<file path="src/rtl/alu_pkg.sv">
// Shared types and constants for the ALU entry sequencer: opcodes, FSM states
// and bit positions within the flags word.
package alu_pkg;

    typedef enum logic [1:0] {
        OP_SUB = 2'b00,
        OP_ADD = 2'b01,
        OP_OR  = 2'b10,
        OP_AND = 2'b11
    } opcode_e;

    typedef enum logic [2:0] {
        WAIT_A  = 3'd0,
        WAIT_B  = 3'd1,
        WAIT_OP = 3'd2,
        COMPUTE = 3'd3,
        SHOW    = 3'd4
    } state_e;

    localparam int FLAG_N = 4;
    localparam int FLAG_Z = 3;
    localparam int FLAG_C = 2;
    localparam int FLAG_V = 1;
    localparam int FLAG_P = 0;

endpackage

</file>
<file path="src/rtl/alu_core.sv">
// Purely combinational M-bit ALU producing a result and {N,Z,C,V,P} flags.
// Arithmetic is done one bit wider so the carry/borrow falls out as bit M.
module alu_core
    import alu_pkg::*;
#(
    parameter int M = 7
) (
    input  logic [M-1:0] a,
    input  logic [M-1:0] b,
    input  opcode_e      op,
    output logic [M-1:0] res,
    output logic [4:0]   flags
);

    logic [M:0] ext;
    logic       c;
    logic       v;

    always_comb begin
        ext = '0;
        c   = 1'b0;
        v   = 1'b0;
        case (op)
            OP_SUB: begin
                ext = {1'b0, a} - {1'b0, b};
                c   = ext[M];
                v   = (a[M-1] != b[M-1]) && (ext[M-1] != a[M-1]);
            end
            OP_ADD: begin
                ext = {1'b0, a} + {1'b0, b};
                c   = ext[M];
                v   = (a[M-1] == b[M-1]) && (ext[M-1] != a[M-1]);
            end
            OP_OR:   ext = {1'b0, a | b};
            OP_AND:  ext = {1'b0, a & b};
            default: ext = '0;
        endcase
    end

    assign res = ext[M-1:0];

    always_comb begin
        flags         = '0;
        flags[FLAG_N] = res[M-1];
        flags[FLAG_Z] = (res == '0);
        flags[FLAG_C] = c;
        flags[FLAG_V] = v;
        flags[FLAG_P] = ^res;
    end

endmodule

</file>
<file path="src/rtl/alu_sequencer.sv">
// Operand/opcode entry sequencer around alu_core: A, B, op are loaded one at a
// time, then the result is registered and shown. Define ALU_SEQ_ACCUMULATOR_EN
// to make a load in SHOW chain the shown result in as the next A operand.
module alu_sequencer
    import alu_pkg::*;
#(
    parameter int M = 7
) (
    input  logic         clk,
    input  logic         reset,
    input  logic [M-1:0] data_in,
    input  logic [1:0]   op_in,
    input  logic         load,
    input  logic         cancel,
    output logic [M-1:0] result,
    output logic [4:0]   flags,
    output logic         valid,
    output logic [2:0]   state_o
);

    state_e         state, state_nxt;
    logic [M-1:0]   opa, opa_nxt;
    logic [M-1:0]   opb, opb_nxt;
    opcode_e        op, op_nxt;
    logic           res_we;
    logic [M-1:0]   alu_res;
    logic [4:0]     alu_flags;

    alu_core #(.M(M)) u_alu (
        .a     (opa),
        .b     (opb),
        .op    (op),
        .res   (alu_res),
        .flags (alu_flags)
    );

    always_ff @(posedge clk) begin
        if (reset) begin
            state  <= WAIT_A;
            opa    <= '0;
            opb    <= '0;
            op     <= OP_SUB;
            result <= '0;
            flags  <= '0;
        end else begin
            state <= state_nxt;
            opa   <= opa_nxt;
            opb   <= opb_nxt;
            op    <= op_nxt;
            if (res_we) begin
                result <= alu_res;
                flags  <= alu_flags;
            end
        end
    end

    // Cancel outranks load in every state, COMPUTE included, so an abort there
    // leaves the previously shown result untouched.
    always_comb begin
        state_nxt = state;
        opa_nxt   = opa;
        opb_nxt   = opb;
        op_nxt    = op;
        res_we    = 1'b0;
        if (cancel) begin
            state_nxt = WAIT_A;
        end else begin
            case (state)
                WAIT_A: if (load) begin
                    opa_nxt   = data_in;
                    state_nxt = WAIT_B;
                end
                WAIT_B: if (load) begin
                    opb_nxt   = data_in;
                    state_nxt = WAIT_OP;
                end
                WAIT_OP: if (load) begin
                    op_nxt    = opcode_e'(op_in);
                    state_nxt = COMPUTE;
                end
                COMPUTE: begin
                    res_we    = 1'b1;
                    state_nxt = SHOW;
                end
                SHOW: if (load) begin
`ifdef ALU_SEQ_ACCUMULATOR_EN
                    opa_nxt   = result;
                    opb_nxt   = data_in;
                    state_nxt = WAIT_OP;
`else
                    opa_nxt   = data_in;
                    state_nxt = WAIT_B;
`endif
                end
                default: state_nxt = WAIT_A;
            endcase
        end
    end

    assign valid   = (state == SHOW);
    assign state_o = state;

endmodule

</file>
<file path="config.mk">
export PLATFORM = ihp-sg13g2
export DESIGN_NAME = alu_sequencer
export DESIGN_NICKNAME = d
export VERILOG_FILES = /design/src/rtl/alu_pkg.sv /design/src/rtl/alu_core.sv /design/src/rtl/alu_sequencer.sv
export SDC_FILE = /design/constraint.sdc
export NUM_CORES = 1
export LEC_CHECK = 0
export ABC_AREA = 1
export ABC_CLOCK_PERIOD_IN_PS = 2029
export BUFFER_PORTS_ARGS = -buffer_cell sg13g2_buf_2
export CORE_ASPECT_RATIO = 1.75
export CORE_MARGIN = 24
export CORE_UTILIZATION = 60
export DETAILED_ROUTE_END_ITERATION = 8
export PLACE_DENSITY = 0.82
export SYNTH_ARGS = -nofsm -noshare
export SYNTH_HDL_FRONTEND = slang
export SYNTH_HIERARCHICAL = 1
export SYNTH_SLANG_ARGS = --single-unit
</file>
<file path="constraint.sdc">
create_clock -name clk -period 2.03 [get_ports clk]
set_input_delay 0.203 -clock clk [delete_from_list [all_inputs] [get_ports clk]]
set_output_delay 0.203 -clock clk [all_outputs]
set_load 0.01 [all_outputs]
</file>
[Word level (Yosys, flattened, before mapping)]
Index checks and enable logic that the tools add are counted.
Operators by class
  add/subtract/negate cells: 2
  multipliers: 0
  divide/modulo/power cells: 0
  order comparisons: 0
  eq/ne operators: 14
  shift-type cells: 0
  mux-type cells: 9
  bitwise gates (word level): 3
  reduce and logical (&&, ||, !) cells: 12
Operators by type and width (count)
  $pmux W7 S4: 1
  $pmux W3 S4: 1
  $reduce_and A3 Y1: 4
  $mux W3: 3
  $add A7 B7 Y8: 1
  $sub A7 B7 Y8: 1
  $and A7 B7 Y7: 1
  $logic_not A7 Y1: 1
  $or A7 B7 Y7: 1
  $reduce_xor A7 Y1: 1
  $eq A3 B2 Y1 const B: 2
  $eq A2 B2 Y1 const B: 2
  $ne A2 B2 Y1 const B: 2
  $pmux W1 S2: 2
  $reduce_or A2 Y1: 2
  $eq A3 B1 Y1 const B: 1
  $eq A3 B3 Y1 const B: 1
  $logic_not A3 Y1: 1
  $ne A1 B1 Y1: 3
  $eq A2 B1 Y1 const B: 1
  $logic_and A1 B1 Y1: 2
  $logic_not A2 Y1: 1
  $mux W1: 2
  $ne A2 B1 Y1 const B: 1
  other kinds (2): 2
Storage, ports and cells
  register bits: 31
  latch bits: 0
  RAM bits: 0
  ROM bits: 0
  logic and storage cells: 46
  memories: 0

[Logic depth before layout (Yosys ltp)]
Gate-level depths: netlist (run 1).
  word-level depth: 4
  mapped depth: 23
  depth with buffers taken out: 23

[By module]
Netlist (run 1), hierarchy kept.
By module, submodules not included
  alu_sequencer: times used 1, cells an instance 192, area an instance 2917.6 sq um, seq. area each 1518.7 sq um
  alu_core: times used 1, cells an instance 146, area an instance 1262.8 sq um, seq. area each 0.0 sq um

[Worst setup path after synthesis (run 1)]
Ideal clock, no wire load.
  path kind: reg2reg
  start: register opb[1]
  end: register flags[0]
  setup time: 0.118 ns
  arrival time: 1.404 ns
  required time: 1.912 ns
  setup slack: 0.509 ns
  stages on the path, launching flop included: 22
  period minus slack after synthesis: 1.521 ns
  path through: dfrbpq_1 -> xnor2_1 -> nand2_2 -> nand2_2 -> nand2_2 -> nand2_1 -> nand2_2 -> nand2_2 -> nand2_2 -> nor2b_1 -> nor2_2 -> nand2_2 -> inv_1 -> nand2_2 -> nand2_1 -> nand2_1 -> nand3_1 -> nand2_1 -> inv_1 -> nand4_1 -> nand2_1 -> nor2b_1
On the way
  longest elaborated chain between the ends: 3
  elaborated cells between the ends (all ways): 6
RTL lines
  start, declared: RTL line alu_sequencer.sv:23  | logic [M-1:0] opb, opb_nxt;
  start signal, assigned: RTL line alu_sequencer.sv:48  | opb <= opb_nxt;
  $add A7 B7 Y8 or $sub A7 B7 Y8 (tied branches): RTL line alu_core.sv:30, alu_core.sv:25
  $pmux W7 S4 *: RTL line alu_core.sv:23  | case (op)
  named net alu_res[4]: RTL line alu_sequencer.sv:26  | logic [M-1:0] alu_res;
  $reduce_xor A7 Y1 *: RTL line alu_core.sv:48  | flags[FLAG_P] = ^res;
  named net alu_flags[0]: RTL line alu_sequencer.sv:27  | logic [4:0] alu_flags;
  end signal, assigned: RTL line alu_sequencer.sv:52  | flags <= alu_flags;
  end, declared: RTL line alu_sequencer.sv:16  | output logic [4:0] flags,
Mark *: on every way through the listed nets, which the timed path passes. The rest lies on a longest branch.
A chain may end at the register's enable or synchronous reset.

[Worst setup path in the final report (run 1)]
  start: register opa[1]
  end: register flags[0]
On the way
  longest elaborated chain between the ends: 3
  elaborated cells between the ends (all ways): 6
RTL lines
  start, declared: RTL line alu_sequencer.sv:22  | logic [M-1:0] opa, opa_nxt;
  start signal, assigned: RTL line alu_sequencer.sv:47  | opa <= opa_nxt;
  $add A7 B7 Y8 or $sub A7 B7 Y8 (tied branches): RTL line alu_core.sv:30, alu_core.sv:25
  $pmux W7 S4 *: RTL line alu_core.sv:23
  named net alu_res[4]: RTL line alu_sequencer.sv:26
  $reduce_xor A7 Y1 *: RTL line alu_core.sv:48
  named net alu_flags[0]: RTL line alu_sequencer.sv:27
Marked as above.

==> metrics.md, run 1 <==
| Metric | Value |
|---|---|
| Relative slew margins | `89.4%` |
| Max incr delay on CP | `220 ps` |
| Drt total wl | `7040 um` |
| First-pass GRT wire length | `12100 um` |
| Vias/cell | `5.31` |
| Leak | `136 nW` |
| Post-DRT Antenna Nets | `0` |
| Fin crit share | `88.9%` |
| Chip width | `111 um` |
| Register bit total from synthesis | `31` |
| Die area | `17600 sq um` |
| Syn. warnings | `4` |
| CP Cell Sequence | `xnor2_1 -> nand2_2 -> nand2_2 -> nand2_2 -> nand2_1 -> nand2_2 -> nand2_2 -> nand2_2 -> nor2b_1 -> nor2_2 -> nand2_2 -> inv_1 -> nand2_2 -> nand2_1 -> nand2_1 -> nand3_1 -> nand2_1 -> inv_1 -> nand4_1 -> nand2_1 -> nor2b_1` |
| Initial DRT Pass Iterations | `4` |
| Final net count | `422` |
| Seq/Total Area, Yosys | `36.3%` |
| Initial core utilization | `62.8%` |
| Cts repair resizes | `0` |
| Cell area after synthesis | `4180 sq um` |
| Chip height | `158 um` |
| Drt wl/cell | `17.2 um` |
| Power per Cell Area | `292 nW/um^2` |
| Later-pin clock latency in the skew report | `220 ps` |
| Crit end category | `flip-flop` |
| CP arrival | `1910 ps` |
| Slew Limit Fails | `0` |
| Avg Cell Area, Syn | `12.4 sq um` |
| PortBufs | `28` |
| Worst Tran Pin Value | `265 ps` |
| Hold WC Path Type | `input pin to flip-flop` |
| Fin. Hold Viols | `0` |
| Commonest non-fill, non-tap cell in the layout | `nand2_1` |
| Total I/O pin count | `29` |
| CTS Sinks | `31` |
| Area Growth Syn to Fin | `13.8%` |
| Initial antenna violation count | `0` |
| Post-CTS Setup Bufs | `0` |
| Clock transition at path regs | `40 ps` |
| CP max FO | `5` |
| Fin Setup TNS | `0 ps` |
| Max_cap viols | `0` |
| CTS tree | `built` |
| DR vias | `2166` |
| Setup Skew | `6.17 ps` |
| Largest net degree at the start of global routing | `9` |
| N_diodes | `0` |
| Vias in the first global route | `2077` |
| Crit-path slowest cell | `dfrbpq_1` |
| Total clock buffers created by CTS | `9` |
| Netlist cell types | `29` |
| Gp weighted congestion | `0.477` |
| # setup viols final | `0` |
| Row cnt | `28` |
| Core area | `6660 sq um` |
| H-tree depth | `3` |
| Total grt overflow | `0` |
| Share of cells above drive strength 1 | `18.6%` |
| DR iter-0 viols | `194` |
| Most frequent cells in the layout | `nand2_1, inv_1, nor2_1` |
| Clock Tree Buf Depth | `2` |
| Post-DP HPWL | `5760 um` |
| Most numerous cell on the critical path | `nand2_2` |
| Post-Syn Instances | `338` |
| Startpoint class of the critical path | `flip-flop` |
| Residual DRC | `0` |
| CTS root buf | `buf_4` |
| Min Tclk post-route | `1800 ps` |
| RSZ-0062 raised after global routing | `false` |
| Worst setup path category | `flip-flop to flip-flop` |
| Worst EP required | `2130 ps` |
| Fillers | `361` |
| Tapcells inserted | `0` |
| GR Util All Layers | `6.06%` |
| Maximum vdd drop | `3.66 mV` |
| Status | `complete, no violations` |
| Util after Layout | `71.5%` |
| CTS Hold Buffers Added | `0` |
| Fmax | `554 MHz` |
| Max-fanout violation count | `0` |
-- layer usage --
metal	up-vias	track usage, %	wire length (um)
Metal2	908	17.5	4340
Metal5	-	0	0
Metal4	0	0	232
Metal3	60	7.80	2470
Metal1	1198	-	-
-- per-stage QoR --
stage | power (mW) | setup slack (ps) | instances | instance area [sq um] | hold slack (ps)
after CTS | 1.40 | 241 | 408 | 4760 | 180
after detailed placement | 1.09 | 260 | 398 | 4620 | 303
final | 1.39 | 225 | 408 | 4760 | 195
after global routing | 1.46 | 12.7 | 408 | 4760 | 166
after floorplan | 1.05 | 509 | 368 | 4400 | 284
after global placement | 1.08 | 340 | 398 | 4620 | 298
-- state kept, by name, summed over array words and instances (netlist names) --
name	count
op	2
opb	7
flags	5
state_o	3
result	7
opa	7
-- power breakdown --
group	switching (mW)	internal [mW]	total [mW]
Sequential	0.00926	0.843	0.852
Combinational	0.147	0.0834	0.231
Clock	0.143	0.163	0.306
Total	0.300	1.09	1.39
-- cells by family (layout without fill, tap and decap cells) --
family | count (synthesis) | after routing | share of synthesized area [%]
AOI/OAI and AO/OA | 24 | 24 | 5.21
DFF | 31 | 31 | 36.3
buffers and inverters | 58 | 98 | 9.51
xor gates and xnor gates | 5 | 5 | 1.74
other | 1 | 31 | 0.174
and+or+nand+nor | 219 | 219 | 47.0
-- cell type report --
| class | count | area [sq um] | area share [%] |
|---|---|---|---|
| sequential | 31 | 1520 | 31.9 |
| timing repair buffer | 43 | 365 | 7.67 |
| multi-input combinational | 248 | 2260 | 47.4 |
| tie | 31 | 225 | 4.73 |
| clock buffer | 9 | 131 | 2.75 |
| clock inverter | 1 | 5.44 | 0.114 |
| inverter | 45 | 256 | 5.38 |
-- cells in the mapped netlist (all sizes together) --
| cell type | number | area (sq um) |
|---|---|---|
| nand2 | 79 | 646 |
| inv | 45 | 256 |
| nor2 | 39 | 298 |
| nand3 | 33 | 299 |
| dfrbpq | 31 | 1520 |
| nand2b | 21 | 191 |
| nor2b | 17 | 158 |
| a21oi | 16 | 145 |
| buf | 13 | 142 |
| nand4 | 12 | 131 |
| nor3 | 10 | 156 |
| o21ai | 8 | 72.6 |
| nand3b | 3 | 38.1 |
| xnor2 | 3 | 43.5 |
| and2 | 2 | 18.1 |
| xor2 | 2 | 29.0 |
| and3 | 1 | 12.7 |
| nor4 | 1 | 10.9 |
| or2 | 1 | 9.07 |
| tiehi | 1 | 7.26 |
-- critical path: cells and delay by family (launching register included) --
kind	cells	cell delay, ps
DFF	1	220
buffers and inverters	2	90
and+or+nand+nor	18	1140
xor gates and xnor gates	1	220
-- final timing paths --
kind | startpoint | endpoint | slack [ps] | cells past startpoint
worst min-delay path | load | state_o[1] | 200 | 3
worst max-delay path | opa[1] | flags[0] | 230 | 21
worst min register to register | opb[3] | opb[3] | 310 | 2
worst max register to register | opa[1] | flags[0] | 230 | 21
Note: power is estimated with default switching activity, not from simulation.
==> run 2: changes to the inputs <==
Settings changed: CORE_ASPECT_RATIO 1.75 to default.
==> run 2 against run 1 <==
Against the previous run: sequential cell count unchanged; critical path depth unchanged; register-to-register slack got worse by 20 ps; clock power about the same; core utilization increased by 0.77 points; final area increased by 0.11%; final cell count increased by 0.25%; sequential power about the same; largest cell class unchanged.
==> metrics.md, run 2 (same netlist as run 1, synthesis figures left out) <==
| Metric | Value |
|---|---|
| Later-pin clock latency in the skew report | `220 ps` |
| Worst hold start | `data_in[3]` |
| DR vias | `2216` |
| Gp weighted congestion | `0.485` |
| Wl on Metal2 | `4140 um` |
| Fillers | `345` |
| Count of cells along the worst register-to-register path | `21` |
| Biggest registers after layout | `opa x7, opb x7, result x7` |
| Max_cap viols | `0` |
| CTS Sinks | `31` |
| CP max FO | `5` |
| Hold depth | `3` |
| Fin. Hold Viols | `0` |
| Initial DRT Pass Iterations | `4` |
| Clock transition at path regs | `40 ps` |
| RSZ-0062 raised after global routing | `false` |
| First-pass GRT wire length | `12900 um` |
| CTS tree | `built` |
| Initial antenna violation count | `0` |
| Worst Tran Pin Value | `292 ps` |
| Clock Tree Buf Depth | `2` |
| Setup Skew | `5.03 ps` |
| Min Tclk post-route | `1830 ps` |
| Fmax | `548 MHz` |
| Reg2reg start | `opa[1]` |
| Slew Limit Fails | `0` |
| Worst setup path category | `flip-flop to flip-flop` |
| Fin Setup TNS | `0 ps` |
| Maximum vdd drop | `3.19 mV` |
| Post-DRT Antenna Nets | `0` |
| Non-Filler Instances | `409` |
| Total clock buffers created by CTS | `9` |
| Largest net degree at the start of global routing | `9` |
| Leak | `134 nW` |
| Die area | `17300 sq um` |
| # setup viols final | `0` |
| Startpoint class of the critical path | `flip-flop` |
| PortBufs | `28` |
| Final net count | `423` |
| Row cnt | `21` |
| Metal4 WL post-DR | `216 um` |
| Chip height | `131 um` |
| Drt total wl | `7520 um` |
| Commonest non-fill, non-tap cell in the layout | `nand2_1` |
| Tapcells inserted | `0` |
| DR iter-0 viols | `175` |
| Reg2Reg Capture Point | `flags[0]` |
| Reg2reg setup slack | `200 ps` |
| Worst EP required | `2140 ps` |
| Post-DP HPWL | `6100 um` |
| Area Growth Syn to Fin | `13.9%` |
| Chip width | `131 um` |
| GR Util All Layers | `6.35%` |
| Crit end category | `flip-flop` |
| Cts repair resizes | `0` |
| Worst Hold End | `opa[3]` |
| Share of cells above drive strength 1 | `18.3%` |
| Total I/O pin count | `29` |
| Metal3 wire length | `3170 um` |
| Fin crit share | `89.9%` |
| Multi-input gate area | `2260 sq um` |
| Hold WC Path Type | `input pin to flip-flop` |
| Relative slew margins | `88.4%` |
| Worst setup margin | `205 ps` |
| Residual DRC | `0` |
| Inst Count DP | `397` |
| Most frequent cells in the layout | `nand2_1, inv_1, nor2_1` |
| Drt wl/cell | `18.4 um` |
| Power per Cell Area | `293 nW/um^2` |
| Initial core utilization | `63.4%` |
| Max-fanout violation count | `0` |
| CTS root buf | `buf_4` |
| CP arrival | `1930 ps` |
| Status | `complete, no violations` |
| N_diodes | `0` |
| Vias in the first global route | `2238` |
| Total grt overflow | `0` |
| Area occupied by registers | `1520 sq um` |
| H-tree depth | `3` |
| Vias/cell | `5.42` |
| Core area | `6590 sq um` |
| Setup WS pre-CTS | `227 ps` |
[run 2: cell types whose count changed in the layout (fill, tap and decap cells not counted), sizes merged]
cell  change
buf       +1
[run 2: metrics by stage]
step           cell area, sq um  hold slack, ps  power, mW  util (%)
2_1_floorplan              4400             284       1.05         -
3_3_place_gp               4610             303       1.08      70.0
3_5_place_dp               4610             303       1.09      70.0
4_1_cts                    4750             184       1.40      72.0
5_1_grt                    4760             181       1.46      72.3
6_report                   4760             200       1.39      72.3
[run 2: timing repair]
| item | 4_1_cts | 5_1_grt |
|---|---|---|
| setup buffers | 0 | 2 |
| hold buffers | 0 | 0 |
| endpoints found under the setup margin | 0 | 1 |
[run 2: final cells by class]
cell class / count / area share [%]
multi-input cells: 248 / 47.4
flip-flops and latches: 31 / 31.9
repair buffers: 44 / 7.77
inverters: 45 / 5.37
tie cells: 31 / 4.72
clock buffers: 9 / 2.74
clock inverters: 1 / 0.114
[run 2: worst max-delay path by stage]
stage / cells after the start / endpoint / slack (ps) / from
3_3_place_gp: 21 / flags[0] / 320 / opa[1]
2_1_floorplan: 21 / flags[0] / 510 / opb[1]
6_report: 21 / flags[0] / 200 / opa[1]
3_5_place_dp: 19 / flags[0] / 230 / opa[0]
5_1_grt: 20 / flags[0] / 6 / opa[1]
4_1_cts: 19 / flags[0] / 210 / opa[0]
[run 2: routing by layer]
layer,global-route usage [%],part of all wire (%)
Metal5,0,0
Metal4,0.0793,2.9
Metal2,16.0,55
Metal3,9.99,42
[run 2: power by group]
part           switching, mW  total (mW)  internal (mW)
clock                  0.144       0.308          0.163
sequential            0.0107       0.854          0.843
combinational          0.148       0.232         0.0840
total                  0.303        1.39           1.09
[run 2: worst max-delay path, cell delays in order, from the launching register on]
cell	delay, ps
dfrbpq_1	230
xnor2_1	230
nand2_2	110
nand2_2	50
nand2_2	60
nand2_1	50
nand2_2	70
nand2_2	40
nand2_2	60
nand2_1	50
nand2_2	70
nand2_2	60
xnor2_1	90
nand2_1	60
nand2_1	110
inv_1	60
nand2_1	40
nand2_1	40
inv_1	30
nand4_1	110
nand2_1	50
nor2b_1	30
==> run 3: changes to the inputs <==
Settings changed: BUFFER_PORTS_ARGS -buffer_cell sg13g2_buf_2 to default, DONT_BUFFER_PORTS from default to 1, PLACE_DENSITY 0.82 to 0.78, SETUP_SLACK_MARGIN from default to 0.5.
==> run 3 against run 2 <==
Against the previous run: register-to-register slack gained 100 ps; final area barely moved; sequential cell count unchanged; die area is the same; via count increased by 0.36%; core utilization rose by 0.055 points; non-clock buffer count is the same; largest cell class unchanged; sequential power barely moved; combinational power rose by 12%.
==> metrics.md, run 3 (same netlist as run 1, synthesis figures left out) <==
| Metric | Value |
|---|---|
| Worst setup path category | `flip-flop to flip-flop` |
| Fillers | `339` |
| Largest net degree at the start of global routing | `10` |
| Final Instance Area | `4770 sq um` |
| Share of cells above drive strength 1 | `15.9%` |
| Max-fanout violation count | `0` |
| Post-DP HPWL | `6130 um` |
| Initial antenna violation count | `0` |
| Drt total wl | `8010 um` |
| Maximum vdd drop | `4.16 mV` |
| Reg2reg setup slack | `310 ps` |
| CP arrival | `1820 ps` |
| CTS root buf | `buf_4` |
| Slew Limit Fails | `0` |
| Worst EP required | `2130 ps` |
| Post-DRT Antenna Nets | `0` |
| Min Tclk post-route | `1720 ps` |
| Setup Skew | `5.01 ps` |
| Leak | `132 nW` |
| First-pass GRT wire length | `13100 um` |
| Drt wl/cell | `19.6 um` |
| Setup WS pre-CTS | `250 ps` |
| Fin crit share | `84.8%` |
| Util after Layout | `72.3%` |
| Worst Tran Pin Value | `226 ps` |
| Gp weighted congestion | `0.472` |
| Row cnt | `21` |
| Worst hold start | `reset` |
| Max_cap viols | `0` |
| Clock power frac | `21.4%` |
| Crit end category | `flip-flop` |
| Switching part of the total power | `22.0%` |
| Total clock buffers created by CTS | `9` |
| Final net count | `423` |
| Clock transition at path regs | `40 ps` |
| Fmax | `581 MHz` |
| CTS Sinks | `31` |
| # setup viols final | `0` |
| Residual DRC | `0` |
| Hold WC Path Type | `input pin to flip-flop` |
| Tapcells inserted | `0` |
| Grt Metal3 use | `9.52%` |
| CTS Hold Buffers Added | `0` |
| Count of cells along the worst register-to-register path | `16` |
| Status | `complete, no violations` |
| Vias/cell | `5.44` |
| Power per Cell Area | `298 nW/um^2` |
| Core area | `6590 sq um` |
| Reg2reg start | `opb[1]` |
| Net Switching | `0.312 mW` |
| Wl on Metal2 | `4480 um` |
| Chip width | `131 um` |
| Cell Area, Placed | `4360 sq um` |
| DR vias | `2224` |
| Metal3 wire length | `3190 um` |
| Metal4 WL post-DR | `344 um` |
| Biggest registers after layout | `opa x7, opb x7, result x7` |
| Hold_ws | `39.9 ps` |
| Share of total power in sequential cells | `60.3%` |
| Die area | `17300 sq um` |
| Commonest non-fill, non-tap cell in the layout | `nand2_1` |
| Reg2Reg Capture Point | `flags[3]` |
| Clock Tree Buf Depth | `2` |
| Fin. Hold Viols | `0` |
| Vias in the first global route | `2236` |
| Total grt overflow | `0` |
| Later-pin clock latency in the skew report | `220 ps` |
| Startpoint class of the critical path | `flip-flop` |
| Chip height | `131 um` |
| Int Pwr | `1.11 mW` |
| Grt peak-use layer | `Metal2` |
| DR iter-0 viols | `132` |
| Worst setup margin | `308 ps` |
| Area Growth Syn to Fin | `14.0%` |
| Total I/O pin count | `29` |
| H-tree depth | `3` |
| Initial core utilization | `63.4%` |
| Worst Hold End | `opa[0]` |
| Crit. Startpoint | `opb[1]` |
| Hold depth | `1` |
| GR Util All Layers | `6.51%` |
| Relative slew margins | `91.0%` |
| Comb pwr share | `18.3%` |
| Most frequent cells in the layout | `nand2_1, buf_1, inv_1` |
| GR Metal2 Demand/Resource | `17.3%` |
| CP max FO | `5` |
| Initial DRT Pass Iterations | `4` |
| CTS tree | `built` |
| RSZ-0062 raised after global routing | `true` |
| N_diodes | `0` |
| Metal4 usage in global routing | `0.132%` |
| Fin Setup TNS | `0 ps` |
| PortBufs | `0` |
run 3: worst max path at each step:
stage / endpoint / depth (start not counted)
floorplan: flags[0] / 21
global route: flags[3] / 15
detailed placement: flags[0] / 17
global placement: flags[0] / 17
finish: flags[3] / 16
CTS: flags[0] / 21
run 3: final cells by class:
cell class / instances / area, sq um / area share (%)
clock buffer: 9 / 131 / 2.74
multi-input combinational: 248 / 2290 / 48.1
tie: 31 / 225 / 4.72
sequential: 31 / 1530 / 32.1
timing repair buffer: 44 / 325 / 6.81
inverter: 45 / 259 / 5.44
clock inverter: 1 / 5.44 / 0.114
run 3: per-stage QoR:
stage	power [mW]	cells
6_report	1.42	409
5_1_grt	1.49	409
4_1_cts	1.40	404
3_5_place_dp	1.08	369
3_3_place_gp	1.07	369
2_1_floorplan	1.05	368
run 3: timing repair:
| action | CTS | global route |
|---|---|---|
| cloned | 0 | 0 |
| pin swaps | 13 | 5 |
| endpoints found under the setup margin | 6 | 9 |
| gates resized for setup | 12 | 6 |
| setup buffers | 25 | 5 |
run 3: metal layers:
layer | vias up | share of wire (%)
Metal1 | 1204 | -
Metal2 | 965 | 56
Metal3 | 55 | 40
Metal4 | 0 | 4.3
Metal5 | - | 0
run 3: critical path: stages (launching register included):
cell and delay, ps:
dfrbpq_2 210, xnor2_1 150, buf_1 100, o21ai_1 90
a21oi_1 50, nand3b_1 160, buf_1 110, buf_2 80
buf_1 60, buf_1 60, buf_2 70, or2_1 120
nor4_2 150, inv_1 50, nand4_1 50, nand2_1 50
nor2b_1 50
run 3: power by group through the flow:
stage,clock network [mW],registers [mW],logic [mW]
after global placement,0,0.862,0.208
after detailed placement,0,0.863,0.214
after floorplan,0,0.859,0.190
final,0.304,0.856,0.259
after global routing,0.338,0.857,0.294
after CTS,0.312,0.855,0.237
